### config.mk
export PLATFORM = ihp-sg13g2
export DESIGN_NAME = hold_mux_n
export DESIGN_NICKNAME = d
export VERILOG_FILES = /design/src/rtl/hold_mux_n.sv
export SDC_FILE = /design/constraint.sdc
export NUM_CORES = 1
export LEC_CHECK = 0
export BUFFER_PORTS_ARGS = -buffer_cell sg13g2_buf_2
export CELL_PAD_IN_SITES_DETAIL_PLACEMENT = 0
export CELL_PAD_IN_SITES_GLOBAL_PLACEMENT = 1
export CORE_ASPECT_RATIO = 0.6
export CORE_MARGIN = 25
export CORE_UTILIZATION = 43
export CTS_BUF_LIST = sg13g2_buf_4 sg13g2_buf_8 sg13g2_buf_16
export DETAILED_ROUTE_END_ITERATION = 8
export GPL_TIMING_DRIVEN = 0
export PLACE_DENSITY_LB_ADDON = 0.1
export SYNTH_ARGS = -nofsm -noshare
export SYNTH_HDL_FRONTEND = slang
export SYNTH_SLANG_ARGS = --single-unit
### constraint.sdc
create_clock -name clk -period 2.4 [get_ports clk]
set_input_delay 0.24 -clock clk [delete_from_list [all_inputs] [get_ports clk]]
set_output_delay 0.24 -clock clk [all_outputs]
set_load 0.02 [all_outputs]
### src/rtl/hold_mux_n.sv
// -----------------------------------------------------------------------------
// hold_mux_n
//
// Registered N-to-1 selector with value hold. Each rising edge where at least
// one select line is high loads the lowest-indexed selected channel into the
// output register. When no select is high the output holds its last loaded
// value. Alongside the datapath it reports which channel was loaded last,
// flags and counts cycles where several selects were high at once, and counts
// how long the output has been holding.
//
// Typical placement: between the controller's select decode and datapath
// register / ALU operand inputs (PC source, ALU operand selection, ...).
//
// Parameters
//   WIDTH        data width per channel (>= 1)
//   CHANNELS     number of input channels (2..16)
//   RESET_VALUE  value loaded into data_out on reset or clear
//
// Ports
//   clk             rising-edge clock
//   rst             asynchronous, active-high reset
//   in_data         packed channel inputs; channel i = in_data[i*WIDTH +: WIDTH]
//   sel             select lines; bit i selects channel i (lowest index wins)
//   clr             synchronous clear; same end state as reset, beats sel
//   data_out        registered selected value
//   out_valid       high once any channel has been loaded since reset/clear
//   sel_idx         index of the last loaded channel
//   conflict        registered pulse: two or more sel bits were high last edge
//   conflict_count  saturating count of conflict cycles
//   hold_count      saturating count of consecutive edges with no select
//
// Every output comes straight from a flop; there is no combinational path
// from any input to any output.
// -----------------------------------------------------------------------------
module hold_mux_n #(
  parameter int                 WIDTH       = 8,
  parameter int                 CHANNELS    = 3,
  parameter logic [WIDTH-1:0]   RESET_VALUE = '0,
  localparam int                IW          = (CHANNELS > 1) ? $clog2(CHANNELS) : 1
) (
  input  logic                        clk,
  input  logic                        rst,
  input  logic [CHANNELS*WIDTH-1:0]   in_data,
  input  logic [CHANNELS-1:0]         sel,
  input  logic                        clr,
  output logic [WIDTH-1:0]            data_out,
  output logic                        out_valid,
  output logic [IW-1:0]               sel_idx,
  output logic                        conflict,
  output logic [7:0]                  conflict_count,
  output logic [15:0]                 hold_count
);

  localparam logic [7:0]  CONFLICT_MAX = 8'hFF;
  localparam logic [15:0] HOLD_MAX     = 16'hFFFF;

  // ---------------------------------------------------------------------------
  // State
  // ---------------------------------------------------------------------------
  logic [WIDTH-1:0] data_q,           data_d;
  logic             valid_q,          valid_d;
  logic [IW-1:0]    idx_q,            idx_d;
  logic             conflict_q,       conflict_d;
  logic [7:0]       conflict_count_q, conflict_count_d;
  logic [15:0]      hold_count_q,     hold_count_d;

  // ---------------------------------------------------------------------------
  // Select decode: winning channel, its data, and multi-select detection
  // ---------------------------------------------------------------------------
  logic             any_sel;
  logic             multi_sel;
  logic [IW-1:0]    win_idx;
  logic [WIDTH-1:0] win_data;

  always_comb begin
    // NOTE: every variable written in a combinational block gets a default
    // before any conditional assignment; otherwise a path that skips the
    // assignment would infer a latch.
    win_idx  = '0;
    win_data = '0;
    any_sel  = |sel;
    // Clearing the lowest set bit leaves something only if two or more
    // bits were set, which avoids a full popcount.
    multi_sel = |(sel & (sel - CHANNELS'(1)));
    // Scan from the top down so the lowest selected index is written last
    // and therefore wins.
    for (int i = CHANNELS - 1; i >= 0; i--) begin
      if (sel[i]) begin
        win_idx  = IW'(i);
        win_data = in_data[i*WIDTH +: WIDTH];
      end
    end
  end

  // ---------------------------------------------------------------------------
  // Next-state logic
  // ---------------------------------------------------------------------------
  always_comb begin
    data_d           = data_q;
    valid_d          = valid_q;
    idx_d            = idx_q;
    conflict_d       = 1'b0;
    conflict_count_d = conflict_count_q;
    hold_count_d     = hold_count_q;

    if (clr) begin
      // Clear wins over any select, including a conflicting one.
      data_d           = RESET_VALUE;
      valid_d          = 1'b0;
      idx_d            = '0;
      conflict_d       = 1'b0;
      conflict_count_d = '0;
      hold_count_d     = '0;
    end else begin
      if (any_sel) begin
        data_d       = win_data;
        idx_d        = win_idx;
        valid_d      = 1'b1;
        hold_count_d = '0;
      end else if (hold_count_q != HOLD_MAX) begin
        hold_count_d = hold_count_q + 16'd1;
      end

      conflict_d = multi_sel;
      if (multi_sel && (conflict_count_q != CONFLICT_MAX)) begin
        conflict_count_d = conflict_count_q + 8'd1;
      end
    end
  end

  // ---------------------------------------------------------------------------
  // Registers
  // ---------------------------------------------------------------------------
  always_ff @(posedge clk or posedge rst) begin
    // NOTE: sequential state uses non-blocking assignments so every flop
    // samples the pre-edge values regardless of statement order.
    if (rst) begin
      data_q           <= RESET_VALUE;
      valid_q          <= 1'b0;
      idx_q            <= '0;
      conflict_q       <= 1'b0;
      conflict_count_q <= '0;
      hold_count_q     <= '0;
    end else begin
      data_q           <= data_d;
      valid_q          <= valid_d;
      idx_q            <= idx_d;
      conflict_q       <= conflict_d;
      conflict_count_q <= conflict_count_d;
      hold_count_q     <= hold_count_d;
    end
  end

  // ---------------------------------------------------------------------------
  // Outputs
  // ---------------------------------------------------------------------------
  assign data_out       = data_q;
  assign out_valid      = valid_q;
  assign sel_idx        = idx_q;
  assign conflict       = conflict_q;
  assign conflict_count = conflict_count_q;
  assign hold_count     = hold_count_q;

endmodule
After elaboration in Yosys (flattened, before gate mapping)

Index checks and enable logic that the tools add are counted.

Register bits after elaboration: 36
Bits in latches: 0
RAM bits: 0
Bits in read-only memories: 0
Input port bits: 30
Output and inout bits: 36
Logic and storage cells: 36
Memories: 0

Add/subtract/negate cells: 3
$mul: 0
Divide/modulo/power cells: 0
Magnitude comparators: 0
Equal/unequal tests: 2
Shifts and indexed selects: 0
Muxes and demuxes: 18
Bitwise logic cells: 1
Reduce and logical (&&, ||, !) cells: 6

Operator list:

| kind                                              | number |
|---|---|
| two-way mux 8 bit                                 | 7 |
| two-way mux 16 bit                                | 3 |
| adder 16 x 1 -> 16 bit (second input constant)    | 1 |
| != test 16 bit (second input constant)            | 1 |
| two-way mux 2 bit                                 | 5 |
| adder 8 x 1 -> 8 bit (second input constant)      | 1 |
| != test 8 bit (second input constant)             | 1 |
| OR reduction 3 bit                                | 2 |
| nonzero test 2 bit                                | 2 |
| AND 3 bit                                         | 1 |
| two-way mux 1 bit                                 | 3 |
| nonzero test 3 bit                                | 1 |
| subtractor 3 x 1 -> 3 bit (second input constant) | 1 |
| logical AND 1 bit                                 | 1 |

Logic depth before layout (Yosys ltp)

Gate-level depths: netlist of the first run.

Word-level depth: 6
Mapped depth: 5
Gate-level depth less buffers: 4

Least setup slack after synthesis of the first run

No wires, ideal clock.

Path kind: register to register
Start point: register hold_count_q[1], in the netlist hold_count[1]
End point: register hold_count_q[12], in the netlist hold_count[12]
Setup time: 0.118 ns
Data arrival time: 1.040 ns
Path slack: 1.242 ns
Cell stages (with the launch flop): 5
Clock period less this slack: 1.158 ns
Cell sequence: dfrbpq_1 nand3_1 nor3_2 nand4_1 mux2_1

Word-level cells in the longest chain between the ends: 4

RTL lines:

| element                  | line | text |
|---|---|---|
| start: declaration       | 65   | `logic [15:0] hold_count_q, hold_count_d;` |
| start signal: assignment | 150  | `hold_count_q <= hold_count_d;` |
| adder 16 x 1 -> 16 bit   | 121  | `hold_count_d = hold_count_q + 16'd1;` |
| two-way mux 16 bit       | 120  | `end else if (hold_count_q != HOLD_MAX) begin` |
| two-way mux 16 bit       | 115  | `if (any_sel) begin` |
| two-way mux 16 bit       | 106  | `if (clr) begin` |

Several ways; a longest one is shown, not always the timed one. The select of a mux whose other input is x is not followed.
A chain may end at the register's enable or synchronous reset.

Worst setup path in the final report of the first run

Start point: input sel[0]
End point: register data_q[7], in the netlist data_out[7]

Word-level cells in the longest chain between the ends: 3

RTL lines:

| element                | line | text |
|---|---|---|
| start: declaration     | 44   | `input logic [CHANNELS-1:0] sel,` |
| two-way mux 8 bit      | 88   | `if (sel[i]) begin` |
| two-way mux 8 bit      | 115  |  |
| two-way mux 8 bit      | 106  |  |
| end signal: assignment | 145  | `data_q <= data_d;` |
| end: declaration       | 60   | `logic [WIDTH-1:0] data_q, data_d;` |

Several ways; a longest one is shown, not always the timed one. The select of a mux whose other input is x is not followed.

==> results of run 1 <==
## state kept, by name (all words and copies together) (netlist names)
signal          cells
hold_count         16
conflict_count      8
sel_idx             2
data_out            8
conflict            1
out_valid           1
## Yosys cell counts (5+ instances only)
cell type and instances:
sg13g2_nor2b_1 14, sg13g2_mux2_1 6, sg13g2_a21o_1 10, sg13g2_a221oi_1 9
sg13g2_dfrbpq_1 36, sg13g2_buf_1 5, sg13g2_nor3_1 15, sg13g2_o21ai_1 7
sg13g2_inv_1 9, sg13g2_a21oi_1 19, sg13g2_nand3_1 16, sg13g2_nor2_1 14
## worst paths after layout
kind                                                start                             to  slack, ns
worst max-delay path                               sel[0]        data_out[7]$_DFFE_PP0P_       1.01
worst min-delay path                               sel[2]         sel_idx[1]$_DFFE_PP0P_       0.24
worst max register to register  hold_count[1]$_DFFE_PP0P_     hold_count[12]$_DFFE_PP0P_       1.06
worst min register to register      out_valid$_DFFE_PP0P_          out_valid$_DFFE_PP0P_       0.30
max in group asynchronous                             rst  conflict_count[7]$_DFFE_PP0P_       1.44
min in group asynchronous                             rst          out_valid$_DFFE_PP0P_       0.38
## where the power goes
group / total, mW / switching [mW] / internal, mW
combinational: 0.0972 / 0.0550 / 0.0422
sequential: 0.837 / 0.00801 / 0.829
clock: 0.284 / 0.142 / 0.142
## critical path, stage by stage
cell           delay (ns)
sg13g2_buf_2         0.07
sg13g2_buf_2         0.09
sg13g2_buf_1         0.15
sg13g2_nor4_2        0.24
sg13g2_buf_1         0.24
sg13g2_buf_2         0.14
sg13g2_buf_1         0.18
sg13g2_a21o_1        0.15
## per-stage QoR
step / total power, mW / utilization [%]
floorplan: 0.896 / -
global placement: 0.938 / 54.2
detailed placement: 0.944 / 55.7
CTS: 1.23 / 57.8
global route: 1.26 / 57.8
finish: 1.22 / 57.8
## cell type report
cell class | count | share of cell area (%)
timing repair buffer | 78 | 16.1
buffer | 9 | 1.72
clock inverter | 4 | 0.515
multi-input combinational | 142 | 35.7
clock buffer | 9 | 3.09
inverter | 9 | 1.16
sequential | 36 | 41.8
## cell families (layout without fill, tap and decap cells)
family / Yosys count / in the layout / share of synthesized area, %
flip-flops: 36 / 36 / 52.0
XOR/XNOR: 2 / 2 / 0.856
AND/OR/NAND/NOR: 88 / 88 / 25.5
buffers and inverters: 18 / 109 / 3.58
multiplexers: 6 / 6 / 3.21
AO/OA/AOI/OAI: 46 / 46 / 14.9
## per-layer routing
layer   track usage [%]  part of all wire, %  wire (um)
Metal2             13.7                   48       4110
Metal3             10.9                   51       4380
Metal5                0                    0          0
Metal4                0                  1.3        111
==> summary.txt, run 1 <==
Layout
  • Register area: roughly 0.0018 sq mm
  • Number of cells in the finished layout apart from fillers: 287
  • Number of diodes added for antenna fixing: 0
  • Fill cell instance count of the final layout: 412
  • Final Cell Area: 0.00422 sq mm
  • Total number of nets in the final design: 315
  • Area taken by multi-input logic gates: 0.00151 sq mm
  • Share of layout cells above drive strength 1: ~29%
  • Most frequent standard cell in the layout excluding fill and tap cells: sg13g2_buf_2
  • Top library cells by usage in the layout, fill and taps aside: 67 x sg13g2_buf_2, 36 x sg13g2_dfrbpq_1, 20 x sg13g2_buf_1
  • Area growth, synth to finish: 24.6%

Synthesis
  • Number of flip-flops and latches in the synthesized netlist: 36
  • Average cell area after synthesis: 17.3 sq um
  • Syn Nets: between 200 and 250
  • Number of distinct standard cells referenced by the synthesized netlist: 29
  • Leading post-synthesis cells by cell area: sg13g2_dfrbpq_1 52%, sg13g2_a21oi_1 5.1%, sg13g2_nand3_1 4.3%, sg13g2_nor3_1 4.0%, sg13g2_a221oi_1 3.9%
  • Mapped Area: ~0.0034 sq mm
  • Top-area cell type share of the netlist area: between 50% and 60%
  • Yosys warning total: 1
  • Number of cells produced by synthesis: 196
  • Commonest register cell after synthesis: sg13g2_dfrbpq_1
  • Yosys top cell by area: sg13g2_dfrbpq_1
  • Sequential fraction of the synthesis area: 52.0%

Global route
  • Global-route wire length before repair: ~13000 um
  • Maximum number of pins on one net before global-route repair: 9
  • Number of antenna violations at the first check in global routing: 0
  • Total track usage: ~6%
  • Total global routing overflow: 0
  • Via count of the first global-routing pass: 1904

Route
  • Detailed-route vias per instance: 6.11
  • Final routed wire length divided by cell count: 30.0 um
  • Via Count: 1754
  • DRC viols: 0
  • Routed wire length: 8600 um
  • Detailed-router iteration count before antenna repair: 4
  • Post-route antenna net violation count: 0
  • Detailed router's first-iteration violation count: 70

Die
  • Standard cell core area: around 0.0073 sq mm
  • Effective utilization at floorplan: between 40% and 50%
  • Width of the die: 165 um
  • Total number of tap cells: 0
  • Die Y: 119 um
  • Ports placed on the boundary: 66
  • Die Footprint: 0.0196 sq mm
  • Number of core rows: 17

Placed design
  • Post-placement worst setup slack: 0.763 ns
  • Area after detailed placement: 0.00407 sq mm
  • Post-detailed-placement half-perimeter wirelength: between 6000 and 7000 um
  • IO buf count: 63
  • Placer Congestion: between 0.5 and 0.6
  • Number of cells in the design after placement: 274

CTS
  • CTS sink count: 36
  • # Post-CTS Setup Buffers: 0
  • Cts repair resizes: 0
  • TritonCTS clock tree: done
  • Source-to-sink clock delay at the later pin of the worst-skew pair: 0.23 ns
  • Clock-pin slew reported for the worst setup and hold paths after clock tree synthesis: 0.04 ns
  • TritonCTS Buffers: 9
  • Longest Clk Path Bufs: 2
  • Total number of H-tree levels: 3
  • Number of hold buffers added after CTS: 0
  • Root buffer cell: sg13g2_buf_4

STA
  • Max-fanout violation count: 0
  • Number of pins with negative max-slew slack in the final report: 0
  • Count of endpoints failing hold in the final timing report: 0
  • Worst clock skew: 0.00527 ns
  • Max Clk Rate: ~720 MHz
  • Post-Route Setup TNS: 0 ns
  • WHS: 0.244 ns
  • Transition time at the pin with the least slew margin: approximately 0.36 ns
  • Final worst slack: 1.01 ns
  • Min cycle time layout: 1.39 ns
  • Setup repair after global routing missed its margin: false
  • Worst rel slew slack: between 80% and 90%
  • Crit share post-route: approximately 58%
  • Final number of setup-violating endpoints: 0

Power and ir drop
  • Worst supply voltage drop on vdd: 2.22 mV
  • Power Density: 288 mW/mm^2
  • Leakage power figure: approximately 210 nW

Setup path
  • R2R depth: 4
  • Critical Path End Type: register
  • Type of the worst setup path: in -> reg
  • Required @ worst endpoint: 2.51 ns
  • CP Data Arrival Time: 1.50 ns
  • Type of element launching the critical path: primary input
  • Maximum fanout encountered on the critical timing path: 8

Min path
  • Min-Delay Path Class: in -> reg
  • Number of stages on the worst hold path: 3

Job
  • Max-cap violation count: 0

Outcome
  • Status: complete, no violations
(Power assumes the default switching activity.)
==> inputs of run 2 (changes only) <==
--- a/config.mk
+++ b/config.mk
@@ -5,12 +5,13 @@
 export SDC_FILE = /design/constraint.sdc
 export NUM_CORES = 1
 export LEC_CHECK = 0
+export ABC_AREA = 1
 export BUFFER_PORTS_ARGS = -buffer_cell sg13g2_buf_2
 export CELL_PAD_IN_SITES_DETAIL_PLACEMENT = 0
 export CELL_PAD_IN_SITES_GLOBAL_PLACEMENT = 1
 export CORE_ASPECT_RATIO = 0.6
 export CORE_MARGIN = 25
-export CORE_UTILIZATION = 43
+export CORE_UTILIZATION = 39
 export CTS_BUF_LIST = sg13g2_buf_4 sg13g2_buf_8 sg13g2_buf_16
 export DETAILED_ROUTE_END_ITERATION = 8
 export GPL_TIMING_DRIVEN = 0
==> constraint.sdc (replaced) <==
create_clock -name clk -period 1.3 [get_ports clk]
set_input_delay 0.13 -clock clk [delete_from_list [all_inputs] [get_ports clk]]
set_output_delay 0.13 -clock clk [all_outputs]
set_load 0.02 [all_outputs]
==> run 2 against run 1 <==
  * The flow now finishes with violations (setup timing)
  * Sequential cell count stayed put
  * Cell count up 13%
  * Die area rose by 3.1%
  * Total power increased by 85%
  * Count of clock-buffer cells in the layout did not move
  * Critical path depth grew 2
  * Final area increased by 3.5%
  * Utilization fell by 2.7 points
  * First-iteration DRC count is 50% higher
  * Via count is the same
  * Synthesized area is 4.9% lower
  * Combinational power grew 79%
  * Largest cell class unchanged
  * Largest power group unchanged
  * Highest routed layer unchanged
==> summary.txt, run 2 <==
Die
  • Ports placed on the boundary: 66 (unchanged)
  • Standard cell core area: 0.00794 sq mm (+8.6%)
  • Number of core rows: 18 (+1)
  • Width of the die: 167 um (+1.7%)
  • Die Y: 120 um (+1.4%)
  • Die Footprint: 0.0202 sq mm (+3.1%)
  • Total number of tap cells: 0 (unchanged)
  • Effective utilization at floorplan: 40.6% (-5.7 points)

Layout
  • Area growth, synth to finish: 35.5%
  • Most frequent standard cell in the layout excluding fill and tap cells: sg13g2_buf_2
  • Share of layout cells above drive strength 1: 34.1% (+5.1 points)
  • Final Cell Area: 0.00437 sq mm (+3.5%)
  • Max FFs per register: 16 (unchanged)
  • Top library cells by usage in the layout, fill and taps aside: 66 x sg13g2_buf_2, 36 x sg13g2_buf_1, 33 x sg13g2_o21ai_1
  • Post-layout utilization of the core: 55.1% (-2.7 points)
  • Number of cells in the finished layout apart from fillers: 323 (+13%)
  • Total number of nets in the final design: 348 (+10%)
  • Number of diodes added for antenna fixing: 0 (unchanged)

Min path
  • Endpoint, Worst Hold: conflict_count[7]$_DFFE_PP0P_
  • Hold Startpoint: clr
  • Number of stages on the worst hold path: 2 (-1)
  • Min-Delay Path Class: in -> reg

Setup path
  • Required @ worst endpoint: 1.40 ns (-1.11 ns)
  • Critical Path End Type: register
  • Type of element launching the critical path: register
  • Capturing point of the worst reg2reg path: hold_count[11]$_DFFE_PP0P_
  • Setup slack of the most critical reg-to-reg path: -0.009 ns (-1.07 ns)
  • Maximum fanout encountered on the critical timing path: 6 (-2)
  • Launch point of the worst reg-to-reg path: hold_count[1]$_DFFE_PP0P_
  • R2R depth: 10 (+6)
  • Type of the worst setup path: reg -> reg
  • CP Data Arrival Time: 1.41 ns (-0.09 ns)

Global route
  • Metal4 Use GR: 0% (unchanged)
  • Total global routing overflow: 0 (unchanged)
  • Via count of the first global-routing pass: 1860 (-2.3%)
  • Metal3 usage in global routing: 9.76% (-1.1 points)
  • Most used routing layer: Metal2
  • Number of antenna violations at the first check in global routing: 0 (unchanged)
  • Total track usage: 5.52% (-0.55 points)
  • Metal2 usage in global routing: 12.7% (-0.96 points)
  • Maximum number of pins on one net before global-route repair: 9 (unchanged)
  • Global-route wire length before repair: 12300 um (-4.8%)

Route
  • DRC viols: 0 (unchanged)
  • Via Count: 1754 (unchanged)
  • Routed wire length: 8090 um (-6.0%)
  • Detailed-route vias per instance: 5.43 (-11%)
  • Detailed-router iteration count before antenna repair: 4 (unchanged)
  • Post-route antenna net violation count: 0 (unchanged)
  • Detailed router's first-iteration violation count: 105 (+50%)
  • Final routed wire length divided by cell count: 25.0 um (-16%)

CTS
  • Clock-pin slew reported for the worst setup and hold paths after clock tree synthesis: 0.05 ns (about the same)
  • Longest Clk Path Bufs: 2 (unchanged)
  • Number of hold buffers added after CTS: 0 (unchanged)
  • Root buffer cell: sg13g2_buf_4
  • Total number of H-tree levels: 3 (unchanged)
  • TritonCTS Buffers: 9 (unchanged)
  • TritonCTS clock tree: done
  • Source-to-sink clock delay at the later pin of the worst-skew pair: 0.22 ns (about the same)
  • CTS sink count: 36 (unchanged)

STA
  • Count of endpoints failing hold in the final timing report: 0 (unchanged)
  • Max Clk Rate: roughly 760 MHz
  • Final number of setup-violating endpoints: 6 (+6)
  • Max-fanout violation count: 0 (unchanged)
  • Post-Route Setup TNS: -0.0253 ns (-0.0253 ns)
  • Transition time at the pin with the least slew margin: 0.356 ns (-0.00894 ns)
  • Crit share post-route: 101%
  • Number of pins with negative max-slew slack in the final report: 0 (unchanged)
  • Min cycle time layout: approximately 1.3 ns
  • Final worst slack: -0.00873 ns (-1.02 ns)
  • Worst rel slew slack: 85.8% (+0.36 points)
  • Setup repair after global routing missed its margin: true
  • Worst clock skew: 0.00640 ns (+0.00113 ns)

Placed design
  • Number of cells in the design after placement: 280 (+2.2%)
  • Placer Congestion: 0.561 (-1.9%)
  • Area after detailed placement: 0.00389 sq mm (-4.4%)
  • Post-detailed-placement half-perimeter wirelength: 6340 um (-6.0%)
  • IO buf count: 64 (+1.6%)

Synthesis
  • Commonest cells in the netlist: 36 x sg13g2_dfrbpq_1, 33 x sg13g2_o21ai_1, 32 x sg13g2_nand2_1, 25 x sg13g2_inv_1, 16 x sg13g2_a21oi_1
  • Mapped Area: 0.00323 sq mm (-4.9%)
  • Syn Nets: 235 (+4.0%)
  • Yosys warning total: 1 (unchanged)
  • Average cell area after synthesis: 15.7 sq um (-9.0%)
  • Number of flip-flops and latches in the synthesized netlist: 36 (unchanged)
  • Number of cells produced by synthesis: 205 (+4.6%)
  • Sequential fraction of the synthesis area: 54.7% (+2.7 points)
  • Commonest register cell after synthesis: sg13g2_dfrbpq_1
  • Number of distinct standard cells referenced by the synthesized netlist: 20 (-31%)
  • Cell with the most instances after synthesis: sg13g2_dfrbpq_1
  • Leading post-synthesis cells by cell area: sg13g2_dfrbpq_1 55%, sg13g2_o21ai_1 9.3%, sg13g2_nand2_1 7.2%, sg13g2_a21oi_1 4.5%, sg13g2_inv_1 4.2%
  • Top-area cell type share of the netlist area: 54.7% (+2.7 points)
  • Yosys top cell by area: sg13g2_dfrbpq_1

Outcome
  • Status: finished with violations
  • Violated checks: setup timing

Power and ir drop
  • Power Density: 517 mW/mm^2 (+79%)
  • Power, Total: 2.26 mW (+85%)
  • Worst supply voltage drop on vdd: 10.0 mV (+350%)
  • Leakage power figure: 239 nW (+13%)

Job
  • Max-cap violation count: 0 (unchanged)
[run 2: cell types whose count changed in the layout (fill, tap and decap cells not counted), moves of 8 or more]
| cell | change |
|---|---|
| sg13g2_inv_1 | +19 |
| sg13g2_buf_1 | +16 |
| sg13g2_o21ai_1 | +26 |
| sg13g2_a21o_1 | -8 |
| sg13g2_nor2b_1 | -11 |
| sg13g2_nand2_1 | +21 |
| sg13g2_nand2_2 | +10 |
| sg13g2_nor3_1 | -15 |
[run 2: worst max-delay path by stage]
| stage | start | endpoint | slack, ns | cells after the start |
|---|---|---|---|---|
| 2_1_floorplan | hold_count[0]$_DFFE_PP0P_ | hold_count[10]$_DFFE_PP0P_ | -0.01 | 8 |
| 3_3_place_gp | hold_count[0]$_DFFE_PP0P_ | hold_count[1]$_DFFE_PP0P_ | -0.35 | 8 |
| 3_5_place_dp | hold_count[0]$_DFFE_PP0P_ | hold_count[5]$_DFFE_PP0P_ | -0.34 | 8 |
| 4_1_cts | hold_count[1]$_DFFE_PP0P_ | hold_count[5]$_DFFE_PP0P_ | -0.0009 | 10 |
| 5_1_grt | hold_count[3]$_DFFE_PP0P_ | hold_count[1]$_DFFE_PP0P_ | -0.10 | 10 |
| 6_report | hold_count[1]$_DFFE_PP0P_ | hold_count[11]$_DFFE_PP0P_ | -0.009 | 10 |
[run 2: cell families after synthesis]
kind of cell    share of synthesized area (%)
xor+xnor                                0.450
simple gates                             21.3
buf+inv                                  5.46
compound gates                           18.2
flops                                    54.7
[run 2: worst max-delay path, stage by stage, from the launching register on]
cell and delay (ns):
sg13g2_dfrbpq_2 0.20, sg13g2_nand2_2 0.07, sg13g2_nor3_2 0.14, sg13g2_nand3_1 0.12, sg13g2_buf_4 0.12, sg13g2_nor3_2 0.10
sg13g2_nand3_1 0.14, sg13g2_nor3_2 0.09, sg13g2_nand3_1 0.08, sg13g2_buf_4 0.11, sg13g2_nand2_1 0.03
[run 2: layer usage]
layer / vias to the layer above / part of all wire, % / wire (um)
Metal5: - / 0 / 0
Metal4: 0 / 0.40 / 32
Metal3: 15 / 49 / 3980
Metal2: 787 / 50 / 4070
Metal1: 952 / - / -
[run 2: final cells by class]
cell class	instances	area [sq um]
inverter	26	147
clock buffer	9	131
clock inverter	7	38.1
fill	477	3570
timing repair buffer	102	898
multi-input combinational	139	1360
buffer	4	29.0
sequential	36	1770
[run 2: power by group]
part / total [mW] / switching [mW] / internal, mW
Combinational: 0.174 / 0.103 / 0.0708
Clock: 0.543 / 0.273 / 0.270
Sequential: 1.54 / 0.0113 / 1.53
[run 2: repair_timing]
| action | in CTS | in global routing |
|---|---|---|
| hold endpoints to repair | 0 | 0 |
| pin swaps | 4 | 6 |
| setup endpoints to repair | 23 | 21 |
| setup buffers | 14 | 13 |
| gates resized for setup | 3 | 18 |
[run 2: per-stage QoR]
step | hold WS (ns) | setup WS (ns)
floorplan | 0.183 | -0.0139
global placement | 0.280 | -0.351
detailed placement | 0.281 | -0.344
CTS | 0.0659 | -0.000862
global route | 0.0816 | -0.104
finish | 0.0838 | -0.00873
==> inputs of run 3 (changes only) <==
--- a/config.mk
+++ b/config.mk
@@ -12,10 +12,10 @@
 export CORE_ASPECT_RATIO = 0.6
 export CORE_MARGIN = 25
 export CORE_UTILIZATION = 39
-export CTS_BUF_LIST = sg13g2_buf_4 sg13g2_buf_8 sg13g2_buf_16
 export DETAILED_ROUTE_END_ITERATION = 8
 export GPL_TIMING_DRIVEN = 0
 export PLACE_DENSITY_LB_ADDON = 0.1
+export REMOVE_ABC_BUFFERS = 1
 export SYNTH_ARGS = -nofsm -noshare
 export SYNTH_HDL_FRONTEND = slang
 export SYNTH_SLANG_ARGS = --single-unit
==> run 3 against run 2 <==
  * The flow now finishes without violations
  * Count of clock-buffer cells in the layout is the same
  * Register-to-register slack better by 0.04 ns
  * Final area down 0.46%
  * Total power decreased by 0.78%
  * Fmax is 3.3% higher
  * Wire length grew 1.2%
  * Via count rose by 1.5%
  * Non-clock buffer count is 2 higher
  * Critical endpoint is now hold_count[5]$_DFFE_PP0P_
  * Largest cell class unchanged
  * Highest routed layer unchanged
==> summary.txt, run 3 (same netlist as run 2, synthesis figures left out) <==
Outcome
  • Status: complete, no violations

Route
  • Metal3 WL post-DR: 3920 um (-1.4%)
  • Detailed-route vias per instance: 5.53 (+1.8%)
  • Detailed-router iteration count before antenna repair: 4 (unchanged)
  • Via Count: 1780 (+1.5%)
  • Routed wire length: 8180 um (+1.2%)
  • Post-route antenna net violation count: 0 (unchanged)
  • Detail Route Metal4 WL: 39 um (+22%)
  • Wire length on Metal2: 4220 um (+3.5%)
  • Detailed router's first-iteration violation count: 99 (-5.7%)
  • Final routed wire length divided by cell count: 25.4 um (+1.5%)
  • DRC viols: 0 (unchanged)

Global route
  • Global-route wire length before repair: 12100 um (-1.6%)
  • Total track usage: 5.49% (-0.030 points)
  • Maximum number of pins on one net before global-route repair: 9 (unchanged)
  • Via count of the first global-routing pass: 1800 (-3.2%)
  • Number of antenna violations at the first check in global routing: 0 (unchanged)
  • Total global routing overflow: 0 (unchanged)

Power and ir drop
  • Leakage power figure: 242 nW (+1.5%)
  • Worst supply voltage drop on vdd: 4.98 mV (-50%)
  • Power Density: 515 mW/mm^2 (-0.32%)

Placed design
  • Post-detailed-placement half-perimeter wirelength: 6150 um (-3.1%)
  • IO buf count: 65 (+1.6%)
  • Post-placement worst setup slack: -0.350 ns (-0.00601 ns)
  • Placer Congestion: 0.549 (-2.2%)

Layout
  • Max FFs per register: 16 (unchanged)
  • Share of layout cells above drive strength 1: 35.4% (+1.3 points)
  • Area growth, synth to finish: 34.9%
  • Total number of nets in the final design: 350 (+0.57%)
  • Fill cell instance count of the final layout: 482 (+1.0%)
  • Number of diodes added for antenna fixing: 0 (unchanged)
  • Top library cells by usage in the layout, fill and taps aside: 69 x sg13g2_buf_2, 37 x sg13g2_buf_1, 33 x sg13g2_o21ai_1
  • Most frequent standard cell in the layout excluding fill and tap cells: sg13g2_buf_2

Setup path
  • Capturing point of the worst reg2reg path: hold_count[5]$_DFFE_PP0P_
  • CP Data Arrival Time: 1.38 ns (-0.03 ns)
  • CP Launch Point: hold_count[0]$_DFFE_PP0P_
  • Setup slack of the most critical reg-to-reg path: 0.03 ns (+0.04 ns)
  • Cell Chain, Critical Path: nand2_2, nor3_2, nand3_1, buf_4, nor3_2, nand3_1, nor3_2, nand3_1, buf_2, nand2_1
  • Launch point of the worst reg-to-reg path: hold_count[0]$_DFFE_PP0P_
  • End point of the critical path: hold_count[5]$_DFFE_PP0P_
  • Critical Path Max Stage Delay: 0.20 ns (about the same)
  • R2R depth: 10 (unchanged)
  • Type of element launching the critical path: register
  • Required @ worst endpoint: 1.41 ns (about the same)
  • Critical Path End Type: register
  • Master of the slowest instance on the critical path: sg13g2_dfrbpq_2
  • Type of the worst setup path: reg -> reg
  • Maximum fanout encountered on the critical timing path: 4 (-2)

CTS
  • Clock-pin slew reported for the worst setup and hold paths after clock tree synthesis: 0.04 ns (about the same)
  • CTS sink count: 36 (unchanged)
  • TritonCTS clock tree: done
  • Number of hold buffers added after CTS: 0 (unchanged)
  • Total number of H-tree levels: 3 (unchanged)
  • TritonCTS Buffers: 9 (unchanged)
  • Source-to-sink clock delay at the later pin of the worst-skew pair: 0.23 ns (about the same)
  • Longest Clk Path Bufs: 2 (unchanged)
  • Root buffer cell: sg13g2_buf_4

Min path
  • Number of stages on the worst hold path: 2 (unchanged)
  • Min-Delay Path Class: in -> reg

STA
  • Min cycle time layout: 1.27 ns (-0.0415 ns)
  • Max Clk Rate: 789 MHz (+3.3%)
  • Max-fanout violation count: 0 (unchanged)
  • Final number of setup-violating endpoints: 0 (-6)
  • Count of endpoints failing hold in the final timing report: 0 (unchanged)
  • WHS: 0.103 ns (+0.0192 ns)
  • Number of pins with negative max-slew slack in the final report: 0 (unchanged)
  • Final worst slack: 0.0327 ns (+0.0415 ns)
  • Transition time at the pin with the least slew margin: 0.348 ns (-0.00819 ns)
  • Worst rel slew slack: 86.1% (+0.33 points)
  • Setup repair after global routing missed its margin: true
  • Crit share post-route: 97.5% (-3.2 points)
  • Worst clock skew: 0.00529 ns (-0.00111 ns)

Die
  • Number of core rows: 18 (unchanged)
  • Width of the die: 167 um (unchanged)
  • Die Y: 120 um (unchanged)
  • Ports placed on the boundary: 66 (unchanged)
  • Die Footprint: 0.0202 sq mm (unchanged)
  • Effective utilization at floorplan: 40.6% (unchanged)
  • Total number of tap cells: 0 (unchanged)
  • Standard cell core area: 0.00794 sq mm (unchanged)

Job
  • Max-cap violation count: 0 (unchanged)
-- run 3: cell count changes in the layout (fill, tap and decap cells not counted), moves of 3 or more --
cell            change
sg13g2_a21oi_1      +3
sg13g2_a21oi_2      -3
sg13g2_buf_2        +3
sg13g2_inv_1        -4
sg13g2_nand2_1      -3
sg13g2_nand2_2      +3
-- run 3: final cells by class --
| type | count | area (sq um) | share of cell area (%) |
|---|---|---|---|
| Timing Repair Buffer | 108 | 924 | 21.2 |
| Sequential cell | 36 | 1780 | 40.8 |
| Clock inverter | 4 | 21.8 | 0.500 |
| Multi-Input combinational cell | 139 | 1350 | 31.0 |
| Inverter | 26 | 149 | 3.42 |
| Clock buffer | 9 | 131 | 3.00 |
-- run 3: worst max-delay path: cells and delay by family, from the launching register on --
kind	cells	cell delay [ns]
buf+inv	2	0.24
simple gates	8	0.71
flops	1	0.20
-- run 3: layer usage --
metal | global-route usage [%] | part of all wire (%) | vias up
Metal1 | - | - | 958
Metal4 | 0 | 0.48 | 0
Metal5 | 0 | 0 | -
Metal3 | 9.61 | 48 | 12
Metal2 | 12.8 | 52 | 810
-- run 3: what timing repair did --
action,4_1_cts,5_1_grt
endpoints found under the setup margin,24,20
pin swaps,6,11
resized for setup,8,17
setup buffers,19,13
-- run 3: worst min path at each step --
stage	startpoint	end	slack [ns]
after detailed placement	data_out[0]$_DFFE_PP0P_	data_out[0]$_DFFE_PP0P_	0.28
after global routing	clr	conflict_count[7]$_DFFE_PP0P_	0.09
final	clr	conflict_count[7]$_DFFE_PP0P_	0.10
after floorplan	clr	conflict_count[7]$_DFFE_PP0P_	0.18
after CTS	clr	conflict_count[7]$_DFFE_PP0P_	0.08
after global placement	sel_idx[1]$_DFFE_PP0P_	sel_idx[1]$_DFFE_PP0P_	0.28
-- run 3: stage by stage --
stage	TNS (ns)	power [mW]	utilization, %	instances	area (sq um)
finish	0	2.24	54.8	322	4350
global placement	-6.72	1.72	47.7	266	3790
global route	-0.774	2.32	54.8	322	4350
detailed placement	-6.16	1.72	48.9	279	3880
floorplan	-0.329	1.63	-	201	3200
CTS	0	2.24	53.0	311	4210
-- run 3: power by group --
group	total (mW)	switching, mW	internal, mW
registers	1.54	0.0115	1.53
clock network	0.528	0.265	0.263
logic	0.170	0.103	0.0674
